## config.mk

```make
export PLATFORM = ihp-sg13g2
export DESIGN_NAME = regfile_write_arbiter
export DESIGN_NICKNAME = d
export VERILOG_FILES = /design/src/rtl/regfile_write_arbiter_pkg.sv /design/src/rtl/regfile_write_arbiter_rr_arbiter.sv /design/src/rtl/regfile_write_arbiter.sv
export SDC_FILE = /design/constraint.sdc
export NUM_CORES = 1
export LEC_CHECK = 0
export ABC_CLOCK_PERIOD_IN_PS = 1400
export BUFFER_PORTS_ARGS = -buffer_cell sg13g2_buf_4
export CORE_MARGIN = 24
export CORE_UTILIZATION = 43
export DETAILED_ROUTE_END_ITERATION = 10
export GPL_ROUTABILITY_DRIVEN = 0
export PLACE_DENSITY_LB_ADDON = 0.12
export RECOVER_POWER = 25
export SYNTH_ARGS = -nofsm -noshare
export SYNTH_HDL_FRONTEND = slang
export SYNTH_SLANG_ARGS = --single-unit
export TNS_END_PERCENT = 10
```

## constraint.sdc

```tcl
create_clock -name clk -period 1.4 [get_ports clk]
set_clock_uncertainty 0.15 [all_clocks]
set_input_delay 0.28 -clock clk [delete_from_list [all_inputs] [get_ports clk]]
set_output_delay 0.28 -clock clk [all_outputs]
set_load 0.05 [all_outputs]
```

## src/rtl/regfile_write_arbiter_pkg.sv

```systemverilog
// Shared register-file geometry and arbiter FSM encoding for the
// register-file write-port arbiter.
package regfile_write_arbiter_pkg;

  localparam int REG_ADDR_W = 5;
  localparam int REG_DATA_W = 32;
  localparam int REG_COUNT  = 32;
  localparam logic [REG_ADDR_W-1:0] ZERO_REG = '0;

  typedef enum logic {
    CLEAR = 1'b0,
    RUN   = 1'b1
  } state_t;

endpackage

```

## src/rtl/regfile_write_arbiter_rr_arbiter.sv

```systemverilog
// Combinational round-robin picker: searches i_req starting one past i_ptr,
// wrapping modulo NUM_REQ, and returns a one-hot grant plus its index.
module rr_arbiter #(
  parameter int NUM_REQ = 3,
  parameter int PTR_W   = $clog2(NUM_REQ)
) (
  input  logic [NUM_REQ-1:0] i_req,
  input  logic [PTR_W-1:0]   i_ptr,
  output logic [NUM_REQ-1:0] o_grant,
  output logic [PTR_W-1:0]   o_idx,
  output logic               o_any
);

  function automatic logic [PTR_W-1:0] wrap_idx(input int v);
    return PTR_W'(v % NUM_REQ);
  endfunction

  always_comb begin
    o_grant = '0;
    o_idx   = '0;
    o_any   = 1'b0;
    // Offset NUM_REQ wraps back to the last winner, which is searched last.
    for (int k = 1; k <= NUM_REQ; k++) begin
      if (!o_any && i_req[wrap_idx(int'(i_ptr) + k)]) begin
        o_any                               = 1'b1;
        o_grant[wrap_idx(int'(i_ptr) + k)] = 1'b1;
        o_idx                               = wrap_idx(int'(i_ptr) + k);
      end
    end
  end

endmodule

```

## src/rtl/regfile_write_arbiter.sv

```systemverilog
// Register-file write-port arbiter: zero-fills all registers after reset, then
// grants one writeback source per cycle round-robin with registered outputs.
module regfile_write_arbiter
  import regfile_write_arbiter_pkg::*;
#(
  parameter int NUM_REQ        = 3,
  parameter int CLEAR_ON_RESET = 1
) (
  input  logic                           clk,
  input  logic                           rst,
  input  logic [NUM_REQ-1:0]             req_valid,
  input  logic [NUM_REQ*REG_ADDR_W-1:0]  req_addr,
  input  logic [NUM_REQ*REG_DATA_W-1:0]  req_data,
  output logic [NUM_REQ-1:0]             req_ready,
  output logic [REG_ADDR_W-1:0]          rf_wa,
  output logic [REG_DATA_W-1:0]          rf_wd,
  output logic                           rf_we,
  output logic                           busy
);

  localparam int PTR_W = $clog2(NUM_REQ);
  localparam state_t RESET_STATE = (CLEAR_ON_RESET != 0) ? CLEAR : RUN;
  localparam logic [REG_ADDR_W-1:0] LAST_REG = REG_ADDR_W'(REG_COUNT - 1);
  localparam logic [PTR_W-1:0] PTR_INIT = PTR_W'(NUM_REQ - 1);

  state_t                r_state;
  state_t                w_state_next;
  logic [REG_ADDR_W-1:0] r_ctr;
  logic [PTR_W-1:0]      r_ptr;

  logic [NUM_REQ-1:0]    w_grant;
  logic [PTR_W-1:0]      w_idx;
  logic                  w_any;
  logic                  w_arb_en;
  logic                  w_hs;
  logic [REG_ADDR_W-1:0] w_addr [NUM_REQ];
  logic [REG_DATA_W-1:0] w_data [NUM_REQ];

  genvar gi;
  generate
    for (gi = 0; gi < NUM_REQ; gi++) begin : g_unpack
      assign w_addr[gi] = req_addr[gi*REG_ADDR_W +: REG_ADDR_W];
      assign w_data[gi] = req_data[gi*REG_DATA_W +: REG_DATA_W];
    end
  endgenerate

  rr_arbiter #(
    .NUM_REQ (NUM_REQ),
    .PTR_W   (PTR_W)
  ) u_rr_arbiter (
    .i_req   (req_valid),
    .i_ptr   (r_ptr),
    .o_grant (w_grant),
    .o_idx   (w_idx),
    .o_any   (w_any)
  );

  // Grants only land on valid bits, so any grant while enabled is a handshake.
  assign w_arb_en  = (r_state == RUN) && !rst;
  assign req_ready = w_arb_en ? w_grant : '0;
  assign w_hs      = w_arb_en && w_any;
  assign busy      = (r_state == CLEAR) || (rst && (CLEAR_ON_RESET != 0));

  always_ff @(posedge clk) begin
    if (rst) begin
      r_state <= RESET_STATE;
    end else begin
      r_state <= w_state_next;
    end
  end

  always_comb begin
    w_state_next = r_state;
    if (r_state == CLEAR && r_ctr == LAST_REG) begin
      w_state_next = RUN;
    end
  end

  always_ff @(posedge clk) begin
    if (rst) begin
      r_ctr <= '0;
      r_ptr <= PTR_INIT;
      rf_we <= 1'b0;
      rf_wa <= '0;
      rf_wd <= '0;
    end else if (r_state == CLEAR) begin
      rf_we <= 1'b1;
      rf_wa <= r_ctr;
      rf_wd <= '0;
      r_ctr <= r_ctr + REG_ADDR_W'(1);
    end else if (w_hs) begin
      r_ptr <= w_idx;
      rf_wa <= w_addr[w_idx];
      rf_wd <= w_data[w_idx];
      // Writes to $zero are accepted but never reach the register file.
      rf_we <= (w_addr[w_idx] != ZERO_REG);
    end else begin
      rf_we <= 1'b0;
    end
  end

endmodule

```

# == After elaboration in Yosys (flattened, before gate mapping) ==
# Cells that the tools add are included.
# word_totals
ff_bits,46
word_cells,73
out_inout_bits,42
in_bits,116
# classes
bitwise_logic,4
n_eq_ne,2
muxes,32
div_mod_pow,3
magnitude_cmp,7
n_addsub,4
reduce_logical,15
# ops
op,count
32-bit by 3-bit modulo with 32-bit output (second input constant),3
32-bit binary-select mux with 2-bit select,1
32-bit 2-to-1 mux,2
5-bit 2-to-1 mux,4
3-bit 2-to-1 mux,4
1-bit 2-to-1 mux,11
5-bit binary-select mux with 2-bit select,1
2-bit by 3-bit less-than comparator with 1-bit output (second input constant),3
1-bit logical AND,8
2-bit by 2-bit adder with 3-bit output (second input constant),2
1-bit binary-select mux with 2-bit select,3
1-bit demux with 2-bit select,3
2-bit by 1-bit greater-or-equal comparator with 1-bit output (second input constant),3
2-bit 2-to-1 mux,3
3-bit OR,2
5-bit by 1-bit adder with 5-bit output (second input constant),1
5-bit equality test (second input constant),1
5-bit nonzero test,1
2-bit by 1-bit adder with 3-bit output (second input constant),1
3-bit greater-or-equal comparator (second input constant),1
1-bit logical NOT,3
2-bit inverter with 3-bit output,1
2-bit by 1-bit != test with 1-bit output (second input constant),1
2-bit AND reduction,1
other kinds (3),3

# == Logic depth before layout (Yosys ltp) ==
# Gate-level depths: netlist (run 1).
# logic_depth
word_depth,18
ltp_mapped,8
depth_no_buf,6

# == Modules after synthesis ==
# From an unflattened synthesis (run 1), not the netlist that was laid out.
# hier_totals
cells_unflattened,281
hier_area_um2,4882.0
# modules_own_cells
module,seq_area_each_um2,area_each_um2,cells_per_inst,n_inst
regfile_write_arbiter,2253.5,4747.7,265,1
rr_arbiter,0.0,134.3,16,1

# == Worst setup path before layout (run 1) ==
# OpenSTA, ideal clock, no wires.
# synth_timing
path_type,input port to output port
start,input rst
end,output req_ready[0]
n_path_buf,0
slack_ps,-258
required_time_ps,970
path_stages,2
arrival_time_ps,1228
cell_sequence,nand2b_1 -> nor3_1
# synth_between
elab_chain_len,3
# synth_rtl
element,line_no,source
start: declaration,regfile_write_arbiter.sv:10,"input logic rst,"
1-bit logical NOT,regfile_write_arbiter.sv:59,assign w_arb_en = (r_state == RUN) && !rst;
1-bit logical AND,regfile_write_arbiter.sv:59,
3-bit 2-to-1 mux,regfile_write_arbiter.sv:60,assign req_ready = w_arb_en ? w_grant : '0;
end: declaration,regfile_write_arbiter.sv:14,"output logic [NUM_REQ-1:0] req_ready,"
# Every way passes these cells.

# == Worst setup path after layout (run 1) ==
# layout_timing
start,register r_ptr[0]
end,output req_ready[1]
# layout_between
elab_chain_len,12
elab_cells_between_ends,39
cone_classes,add/sub: 3; div: 3; order compare: 6; mux: 18; bitwise: 2; reduce/logical: 7
# layout_rtl
element,line_no,source
start: declaration,regfile_write_arbiter.sv:29,logic [PTR_W-1:0] r_ptr;
start signal: assignment,regfile_write_arbiter.sv:92,r_ptr <= w_idx;
2-bit by 1-bit adder with 3-bit output,"regfile_write_arbiter_rr_arbiter.sv:24, regfile_write_arbiter_rr_arbiter.sv:26",
32-bit by 3-bit modulo with 32-bit output,regfile_write_arbiter_rr_arbiter.sv:15,return PTR_W'(v % NUM_REQ);
2-bit by 3-bit less-than comparator with 1-bit output (not written as such) (tied with other cells),regfile_write_arbiter_rr_arbiter.sv:26,o_grant[wrap_idx(int'(i_ptr) + k)] = 1'b1;
1-bit logical AND (not written as such) or 1-bit 2-to-1 mux (tied branches),"regfile_write_arbiter_rr_arbiter.sv:26, regfile_write_arbiter_rr_arbiter.sv:24",
1-bit 2-to-1 mux (on tied branches),"regfile_write_arbiter_rr_arbiter.sv:26, regfile_write_arbiter_rr_arbiter.sv:24",
1-bit demux with 2-bit select or 1-bit logical NOT (tied branches),"regfile_write_arbiter_rr_arbiter.sv:26, regfile_write_arbiter_rr_arbiter.sv:24",
3-bit 2-to-1 mux or 1-bit logical AND (tied branches),regfile_write_arbiter_rr_arbiter.sv:24,if (!o_any && i_req[wrap_idx(int'(i_ptr) + k)]) begin
3-bit OR (no source line) or 1-bit 2-to-1 mux (tied branches),--,
3-bit 2-to-1 mux or 1-bit logical NOT (tied branches),regfile_write_arbiter_rr_arbiter.sv:24,
3-bit OR (no source line) or 1-bit logical AND (tied branches),--,
3-bit 2-to-1 mux (*),regfile_write_arbiter_rr_arbiter.sv:24,
3-bit 2-to-1 mux (*),regfile_write_arbiter.sv:60,
# Every way passes the cells marked *; elsewhere a longest branch is shown, timed or not. The select of a mux whose other input is x is not followed.

==> results of run 1 <==
## cells by family (layout without fill, tap and decap cells)
| logic type | after synthesis | count (layout) |
|---|---|---|
| and+or+nand+nor | 50 | 50 |
| buffers and inverters | 68 | 284 |
| AOI/OAI and AO/OA | 63 | 63 |
| xor gates and xnor gates | 4 | 4 |
| DFF | 46 | 46 |
| muxes | 64 | 64 |
| other | 1 | 46 |
## layer usage
| metal | share of wire, % | GRT usage (%) | routed length (µm) | vias up |
|---|---|---|---|---|
| Metal5 | 0 | 0 | 0 | - |
| Metal4 | 0.60 | 0 | 88 | 0 |
| Metal3 | 43 | 12.8 | 6380 | 29 |
| Metal2 | 56 | 20.5 | 8280 | 1191 |
| Metal1 | - | - | - | 1546 |
## registers in the layout, summed over array words and instances, names as in the netlist
name     count
r_ctr        5
r_state      1
rf_we        1
rf_wa        5
r_ptr        2
rf_wd       32
## critical path, stage by stage (launching register included)
cell	delay, ns
dfrbpq_2	0.20
nor2b_2	0.09
a221oi_1	0.20
buf_4	0.17
buf_16	0.07
nor2b_2	0.10
buf_8	0.10
## worst min-delay path by stage
stage / to / slack (ns)
global placement: rf_wd[31] / 0.14
detailed placement: rf_wd[31] / 0.16
global route: rf_wa[3] / 0.04
finish: rf_we / 0.07
CTS: rf_we / 0.05
floorplan: r_ctr[0] / 0.15
## power groups by stage
stage	clock [µW]	sequential, µW	combinational (µW)
floorplan	0	1820	193
global placement	0	1810	425
detailed placement	0	1810	434
CTS	557	1790	449
global route	607	1790	489
finish	532	1790	455
## metrics by stage
step / utilization (%) / instances / hold WS, ns
3_5_place_dp: 71.1 / 539 / 0.156
4_1_cts: 73.5 / 555 / 0.0516
5_1_grt: 73.4 / 557 / 0.0432
3_3_place_gp: 71.1 / 539 / 0.145
2_1_floorplan: - / 341 / 0.146
6_report: 73.4 / 557 / 0.0664
## cell type report
cell class | instances | area [µm²] | area share, %
clock buffers | 9 | 131 | 1.54
clock inverters | 2 | 10.9 | 0.129
inverters | 49 | 267 | 3.15
repair buffers | 224 | 3100 | 36.6
multi-input cells | 181 | 2370 | 28.0
tie cells | 46 | 334 | 3.94
flip-flops and latches | 46 | 2260 | 26.7
## placed cells by master, fill, tap and decap left out, types with 2 or more instances in the layout
master    count
a21oi_2       2
buf_1        45
and2_1        2
nor2_1       18
buf_8        11
buf_4       164
nor3_1        6
dfrbpq_2      2
xor2_1        3
nor3_2        2
nand2b_1      4
o21ai_1      10
nand2_1       4
buf_2         9
a22oi_1      36
mux2_1       64
a21oi_1       8
buf_16        4
dfrbpq_1     44
nor2b_1       4
inv_1        51
tiehi        46
a221oi_1      6
nor2b_2       3
## what timing repair did
action	CTS	global route
resized for setup	14	4
pin swaps	21	10
setup buffers	6	2
endpoints found under the setup margin	39	41
==> flow_metrics.env, run 1 <==
export IMPL_status="finished, violations left"
export IMPL_violations="setup timing"
export IMPL_route_detailed_drc=0
export IMPL_cts_hold_buf=0
export IMPL_synth_ff_type="dfrbpq_1"
export IMPL_cts_max_level=3
export IMPL_yosys_warnings=1
export IMPL_timing_rr_start="r_ptr[0]"
export IMPL_dieHeight_um=157
export IMPL_rsz0062_at_grt="true"
export IMPL_die_x_um=157
export IMPL_wl_mm=14.8
export IMPL_synth_seq_area_share_pct=44.0
export IMPL_post_place_ws_ns=-0.286
export IMPL_fmax_mhz=633
export IMPL_drv_cap=0
export IMPL_layout_drive_gt1_share_pct=35.7
export IMPL_cts_buffer_depth=2
export IMPL_syn_to_final_growth_pct=65.1
export IMPL_yosysTopAreaCellShare_pct=44.0
export IMPL_nFillCells=543
export IMPL_clockRootBuffer="buf_4"
export IMPL_slew_viol_final=0
export IMPL_tightestPinTransition_ns=0.258
export IMPL_ios=158
export IMPL_clockPowerShare_pct=19.2
export IMPL_startpoint="r_ptr[0]"
export IMPL_ys_ff_latch=46
export IMPL_clock_sinks=46
export IMPL_synth_most_common_cell="mux2_1"
export IMPL_die_area_um2=24700
export IMPL_min_period_over_period_pct=113
export IMPL_grt_remaining_overflow=0
export IMPL_p_sw_share_pct=16.1
export IMPL_total_power_uw=2780
export IMPL_p_int_uw=2330
export IMPL_syn_avg_cell_area_um2=17.3
export IMPL_max_slew_margin_pct=89.7
export IMPL_wl_per_cell_um=26.5
export IMPL_nWellTaps=0
export IMPL_ys_types=30
export IMPL_comb_power_share_pct=16.4
export IMPL_min_path_cells=2
export IMPL_drv_fanout=0
export IMPL_setup_tns_final_ns=-4.53
export IMPL_start_util_pct=44.5
export IMPL_critPathCapture="req_ready[1]"
export IMPL_synth_top_area_cell="dfrbpq_1"
export IMPL_ys_top_cells_by_area="dfrbpq_1, mux2_1, a22oi_1"
export IMPL_power_density_nw_per_um2=328
export IMPL_synthCells=296
export IMPL_r2r_end="rf_wd[17]"
export IMPL_fin_ws_ns=-0.181
export IMPL_worstHoldStart="rst"
export IMPL_portBuffers=157
export IMPL_cts_tree="built"
export IMPL_grt_pass1_vias=3081
export IMPL_hpwl_mm=12.7
export IMPL_grt_pass1_wl_mm=22.0
export IMPL_r2r_cells=9
export IMPL_via_count=2766
export IMPL_worstSetupStartpointType="flop"
export IMPL_power_leakage_uw=0.265
export IMPL_hold_viol=0
export IMPL_drt_initial_drc_count=136
export IMPL_path_max_fanout=3
export IMPL_worstSetupPathType="reg -> out"
export IMPL_p_sw_uw=446
export IMPL_nNetsFinal=673
export IMPL_cts_inserted_buffers=9
export IMPL_clk_pin_slew_ns=0.05
export IMPL_critPathCaptureType="output pin"
export IMPL_grt_max_degree=9
export IMPL_rrSetupSlack_ns=-0.17
export IMPL_rows=28
export IMPL_setup_viol=40
export IMPL_ant_nets=0
export IMPL_dr_pass1_iters=4
export IMPL_stdcell_area_um2=8470
export IMPL_hold_class="in -> reg"
export IMPL_synth_comb_area_leader="multiplexers"
export IMPL_vdd_drop_max_v=0.00610
export IMPL_sequentialPowerShare_pct=64.5
export IMPL_insertion_delay_ns=0.23
export IMPL_grt_antenna_before_repair=0
export IMPL_grt_total_usage_pct=8.11
export IMPL_arrival_ns=1.15
export IMPL_yosys_top_cells_count="mux2_1, inv_1, dfrbpq_1"
export IMPL_viasPerCell=4.97
export IMPL_synth_xor_xnor_area_share_pct=1.13
export IMPL_cp_data_required_time_ns=0.97
export IMPL_synth_mux_area_share_pct=22.7
export IMPL_fp_coreArea_um2=11500
export IMPL_diodes=0
export IMPL_place_area_um2=8200
export IMPL_post_route_min_period_ns=1.58
export IMPL_yosys_area_share_simple_pct=8.64
export IMPL_synth_compound_area_share_pct=13.3
export IMPL_synth_cell_area_um2=5130
Power figures use the tool's default switching activity.
==> run 2: changes to the inputs <==
Settings changed: SETUP_SLACK_MARGIN from default to 0.4.
==> run 2 against run 1 <==
The run still ends with setup timing unresolved. Count of clock-buffer cells in the layout stayed put. Sequential power about the same. Via count up 1.4%. Critical endpoint is now req_ready[2].
==> flow_metrics.env, run 2 (synthesized netlist as in run 1, its figures left out) <==
export IMPL_ant_nets=0
export IMPL_drv_cap=0
export IMPL_diodes=0
export IMPL_stdcell_area_um2=8930
export IMPL_die_x_um=157
export IMPL_grt_max_degree=9
export IMPL_largest_register="rf_wd"
export IMPL_layout_commonest_cell="buf_4"
export IMPL_start_util_pct=44.5
export IMPL_cts_max_level=3
export IMPL_die_area_um2=24700
export IMPL_cp_data_required_time_ns=0.97
export IMPL_cts_tree="built"
export IMPL_grt_antenna_before_repair=0
export IMPL_fp_coreArea_um2=11500
export IMPL_mostFrequentLayoutCells="buf_4, mux2_1, buf_8"
export IMPL_clk_pin_slew_ns=0.04
export IMPL_metal3_length_mm=5.91
export IMPL_nFillCells=517
export IMPL_power_leakage_uw=0.254
export IMPL_post_route_min_period_ns=1.52
export IMPL_slew_viol_final=0
export IMPL_hpwl_mm=12.5
export IMPL_clock_sinks=46
export IMPL_hold_class="reg -> reg"
export IMPL_drt_initial_drc_count=213
export IMPL_fmax_mhz=659
export IMPL_portBuffers=157
export IMPL_wl_per_cell_um=27.3
export IMPL_hold_viol=0
export IMPL_insertion_delay_ns=0.23
export IMPL_final_cells=554
export IMPL_cts_buffer_depth=2
export IMPL_tightestPinTransition_ns=0.245
export IMPL_viasPerCell=5.06
export IMPL_worstSetupPathType="reg -> out"
export IMPL_layout_drive_gt1_share_pct=43.5
export IMPL_ios=158
export IMPL_min_period_over_period_pct=108
export IMPL_setup_viol=39
export IMPL_power_density_nw_per_um2=314
export IMPL_largestRegisters="rf_wd x32, r_ctr x5, rf_wa x5"
export IMPL_grt_use_metal2_pct=21.4
export IMPL_rows=28
export IMPL_grt_total_usage_pct=8.00
export IMPL_nWellTaps=0
export IMPL_clockPowerShare_pct=19.0
export IMPL_place_area_um2=8120
export IMPL_via_count=2806
export IMPL_grt_pass1_vias=3001
export IMPL_dieHeight_um=157
export IMPL_dr_pass1_iters=4
export IMPL_nNetsFinal=670
export IMPL_p_sw_share_pct=16.2
export IMPL_comb_power_share_pct=17.0
export IMPL_arrival_ns=1.09
export IMPL_worstSetupStartpointType="flop"
export IMPL_setup_tns_final_ns=-1.97
export IMPL_vdd_drop_max_v=0.00696
export IMPL_cts_hold_buf=0
export IMPL_grt_pass1_wl_mm=21.3
export IMPL_max_slew_margin_pct=90.2
export IMPL_sequentialPowerShare_pct=64.0
export IMPL_grtUsagemetal4_pct=0
export IMPL_rsz0062_at_grt="true"
export IMPL_metal4RoutedLength_um=278
export IMPL_drv_fanout=0
export IMPL_status="finished, violations left"
export IMPL_path_max_fanout=3
export IMPL_cts_inserted_buffers=9
export IMPL_p_int_uw=2350
export IMPL_grt_busiest_layer="Metal2"
export IMPL_dp_cells=533
export IMPL_wl_mm=15.1
export IMPL_largest_register_ff_count=32
export IMPL_use_metal3_pct=11.7
export IMPL_clockRootBuffer="buf_4"
export IMPL_violations="setup timing"
export IMPL_syn_to_final_growth_pct=74.1
export IMPL_drt_metal2_wl_mm=8.95
export IMPL_fin_ws_ns=-0.118
export IMPL_grt_remaining_overflow=0
export IMPL_p_sw_uw=455
export IMPL_route_detailed_drc=0
export IMPL_critPathCaptureType="output pin"
==> run 2: changes by cell type in the layout (fill, tap and decap cells not counted), sizes merged <==
cell	change
buf	-3
==> run 2: final cells by class <==
| cell class | count | area, µm² | share of cell area [%] |
|---|---|---|---|
| Tie cell | 46 | 334 | 3.74 |
| Clock buffer | 9 | 131 | 1.46 |
| Timing Repair Buffer | 221 | 3470 | 38.9 |
| Clock inverter | 2 | 10.9 | 0.122 |
| Sequential cell | 46 | 2290 | 25.7 |
| Inverter | 49 | 269 | 3.01 |
| Multi-Input combinational cell | 181 | 2420 | 27.1 |
==> run 2: power groups by stage <==
stage	clock [µW]	combinational (µW)	sequential (µW)
2_1_floorplan	0	196	1820
5_1_grt	607	510	1790
4_1_cts	549	459	1790
3_3_place_gp	0	429	1810
6_report	532	475	1790
3_5_place_dp	0	438	1810
==> run 2: critical path, cell delays in order, from the launching register on <==
cell,delay [ns]
dfrbpq_2,0.19
buf_1,0.06
buf_2,0.08
nand2b_2,0.09
a21oi_2,0.08
buf_8,0.10
nor3_2,0.13
buf_8,0.12
==> run 2: final timing paths <==
check / slack [ns] / cells after the start / from / end
worst max-delay path: -0.12 / 7 / r_ptr[0] / req_ready[2]
worst max register to register: -0.10 / 9 / r_ptr[0] / rf_wd[15]
worst min register to register: 0.18 / 2 / r_ctr[0] / r_ctr[0]
worst min-delay path: 0.18 / 2 / r_ctr[0] / r_ctr[0]
==> run 2: per-stage QoR <==
stage | hold slack, ns | power [µW] | setup WS, ns | util [%]
after global routing | 0.155 | 2910 | -0.194 | 77.4
after floorplan | 0.146 | 2020 | -0.0612 | -
after CTS | 0.168 | 2800 | -0.137 | 73.4
final | 0.182 | 2800 | -0.118 | 77.4
after detailed placement | 0.159 | 2250 | -0.271 | 70.4
after global placement | 0.147 | 2240 | -0.214 | 70.4
==> run 2: repair_timing <==
action,CTS,global route
pin swaps,23,17
resized for setup,13,83
hold endpoints to repair,0,0
setup endpoints to repair,73,87
setup buffers,8,2
==> run 2: routing by layer <==
layer / part of all wire [%] / up-vias
Metal4: 1.8 / 0
Metal1: - / 1530
Metal2: 59 / 1227
Metal3: 39 / 49
Metal5: 0 / -
==> run 3: changes to the inputs <==
Settings changed: SETUP_SLACK_MARGIN 0.4 to 0.05.
==> run 3 against run 2 <==
Core utilization down 4.0 points. Final cell count increased by 0.54%. Critical endpoint is now req_ready[1]. Register-to-register slack got worse by 0.07 ns. The flow still finishes with violations (setup timing). Via count is 1.5% lower. Sequential share of layout area is 0.99 points higher. Maximum frequency shrank 4.0%. Worst hold slack worse by 0.12 ns. Combinational power decreased by 4.4%. Flip-flop and latch count unchanged. Power is 0.87% lower. Critical path depth shrank 1. Clock power about the same.
==> flow_metrics.env, run 3 (synthesized netlist as in run 1, its figures left out) <==
export IMPL_startpoint="r_ptr[0]"
export IMPL_clock_sinks=46
export IMPL_die_x_um=157
export IMPL_largest_register_ff_count=32
export IMPL_grt_antenna_before_repair=0
export IMPL_status="finished, violations left"
export IMPL_timing_rr_start="r_ptr[0]"
export IMPL_arrival_ns=1.15
export IMPL_clockRootBuffer="buf_4"
export IMPL_rsz0062_at_grt="true"
export IMPL_diodes=0
export IMPL_violations="setup timing"
export IMPL_largestRegisters="rf_wd x32, r_ctr x5, rf_wa x5"
export IMPL_post_route_min_period_ns=1.58
export IMPL_ant_nets=0
export IMPL_portBuffers=157
export IMPL_hpwl_mm=12.7
export IMPL_layout_drive_gt1_share_pct=35.7
export IMPL_wl_per_cell_um=26.5
export IMPL_wl_mm=14.7
export IMPL_dieHeight_um=157
export IMPL_grt_total_usage_pct=8.11
export IMPL_viasPerCell=4.96
export IMPL_drv_fanout=0
export IMPL_fin_hold_ws_ns=0.0654
export IMPL_path_cells="nor2b_2 > a221oi_1 > buf_4 > buf_16 > nor2b_2 > buf_8"
export IMPL_critPathCaptureType="output pin"
export IMPL_power_leakage_uw=0.265
export IMPL_min_period_over_period_pct=113
export IMPL_rows=28
export IMPL_dr_pass1_iters=4
export IMPL_power_density_nw_per_um2=328
export IMPL_max_slew_margin_pct=89.8
export IMPL_tightestPinTransition_ns=0.256
export IMPL_ios=158
export IMPL_worstSetupStartpointType="flop"
export IMPL_nWellTaps=0
export IMPL_grt_max_degree=9
export IMPL_crit_path_frequent_cell="nor2b_2"
export IMPL_final_util_pct=73.4
export IMPL_post_place_ws_ns=-0.286
export IMPL_cts_max_level=3
export IMPL_grt_pass1_vias=3080
export IMPL_die_area_um2=24700
export IMPL_nFillCells=543
export IMPL_cp_data_required_time_ns=0.97
export IMPL_clk_pin_slew_ns=0.05
export IMPL_nNetsFinal=673
export IMPL_grt_remaining_overflow=0
export IMPL_cts_buffer_depth=2
export IMPL_syn_to_final_growth_pct=65.1
export IMPL_rrSetupSlack_ns=-0.17
export IMPL_vdd_drop_max_v=0.00610
export IMPL_critPathMaxStageDelay_ns=0.20
export IMPL_cts_tree="built"
export IMPL_cpLargestDelayFamily="buffers and inverters"
export IMPL_drv_cap=0
export IMPL_fin_ws_ns=-0.181
export IMPL_fp_coreArea_um2=11500
export IMPL_worstHoldStart="rst"
export IMPL_fmax_mhz=633
export IMPL_setup_viol=39
export IMPL_grt_pass1_wl_mm=22.0
export IMPL_slew_viol_final=0
export IMPL_drt_initial_drc_count=120
export IMPL_cts_inserted_buffers=9
export IMPL_crit_slowest_cell="dfrbpq_2"
export IMPL_largest_register="rf_wd"
export IMPL_route_detailed_drc=0
export IMPL_insertion_delay_ns=0.23
export IMPL_path_max_fanout=3
export IMPL_layout_commonest_cell="buf_4"
export IMPL_worstSetupPathType="reg -> out"
export IMPL_start_util_pct=44.5
export IMPL_mostFrequentLayoutCells="buf_4, mux2_1, inv_1"
export IMPL_hold_class="in -> reg"
export IMPL_path_buf_inv=3
export IMPL_via_count=2765
export IMPL_hold_viol=0
-- run 3: layout make-up --
class | instances | area (µm²) | share of cell area, %
tie | 46 | 334 | 3.94
sequential | 46 | 2260 | 26.7
clock inverter | 2 | 10.9 | 0.129
inverter | 49 | 267 | 3.15
clock buffer | 9 | 131 | 1.54
multi-input combinational | 181 | 2370 | 28.0
timing repair buffer | 224 | 3100 | 36.6
-- run 3: worst paths after layout --
kind	endpoint	depth (start not counted)
min reg2reg	rf_wd[31]	2
max reg2reg	rf_wd[17]	9
max	req_ready[1]	6
min	rf_we	2
-- run 3: what timing repair did --
| action | CTS | global route |
|---|---|---|
| setup buffers | 6 | 2 |
| gates resized for setup | 14 | 4 |
| pin swaps | 23 | 9 |
| endpoints found under the setup margin | 41 | 42 |
| hold buffers | 0 | 0 |
-- run 3: worst reg2reg max path: cells and delay by family, from the launching register on --
family / cells / stage delay [ns]
AO/OA/AOI/OAI: 2 / 0.29
buffers and inverters: 4 / 0.44
flip-flops: 1 / 0.20
multiplexers: 2 / 0.30
AND/OR/NAND/NOR: 1 / 0.09
-- run 3: routing by layer --
metal | global-route usage, % | up-vias | wire length [µm]
Metal2 | 20.5 | 1192 | 8250
Metal1 | - | 1546 | -
Metal3 | 12.8 | 27 | 6380
Metal5 | 0 | - | 0
Metal4 | 0 | 0 | 110
-- run 3: where the power goes --
group | total [µW] | switching (µW) | internal (µW)
Combinational | 454 | 147 | 307
Sequential | 1790 | 7.48 | 1780
Clock | 533 | 292 | 241
-- run 3: per-stage QoR --
step                      setup TNS, ns  total power, µW  cell area, µm²  instances
after floorplan                   -1.40             2010            5470        341
after global placement            -6.91             2240            8200        539
after detailed placement          -9.03             2250            8200        539
after CTS                         -3.72             2790            8480        555
after global routing              -8.04             2880            8470        557
final                             -4.50             2780            8470        557
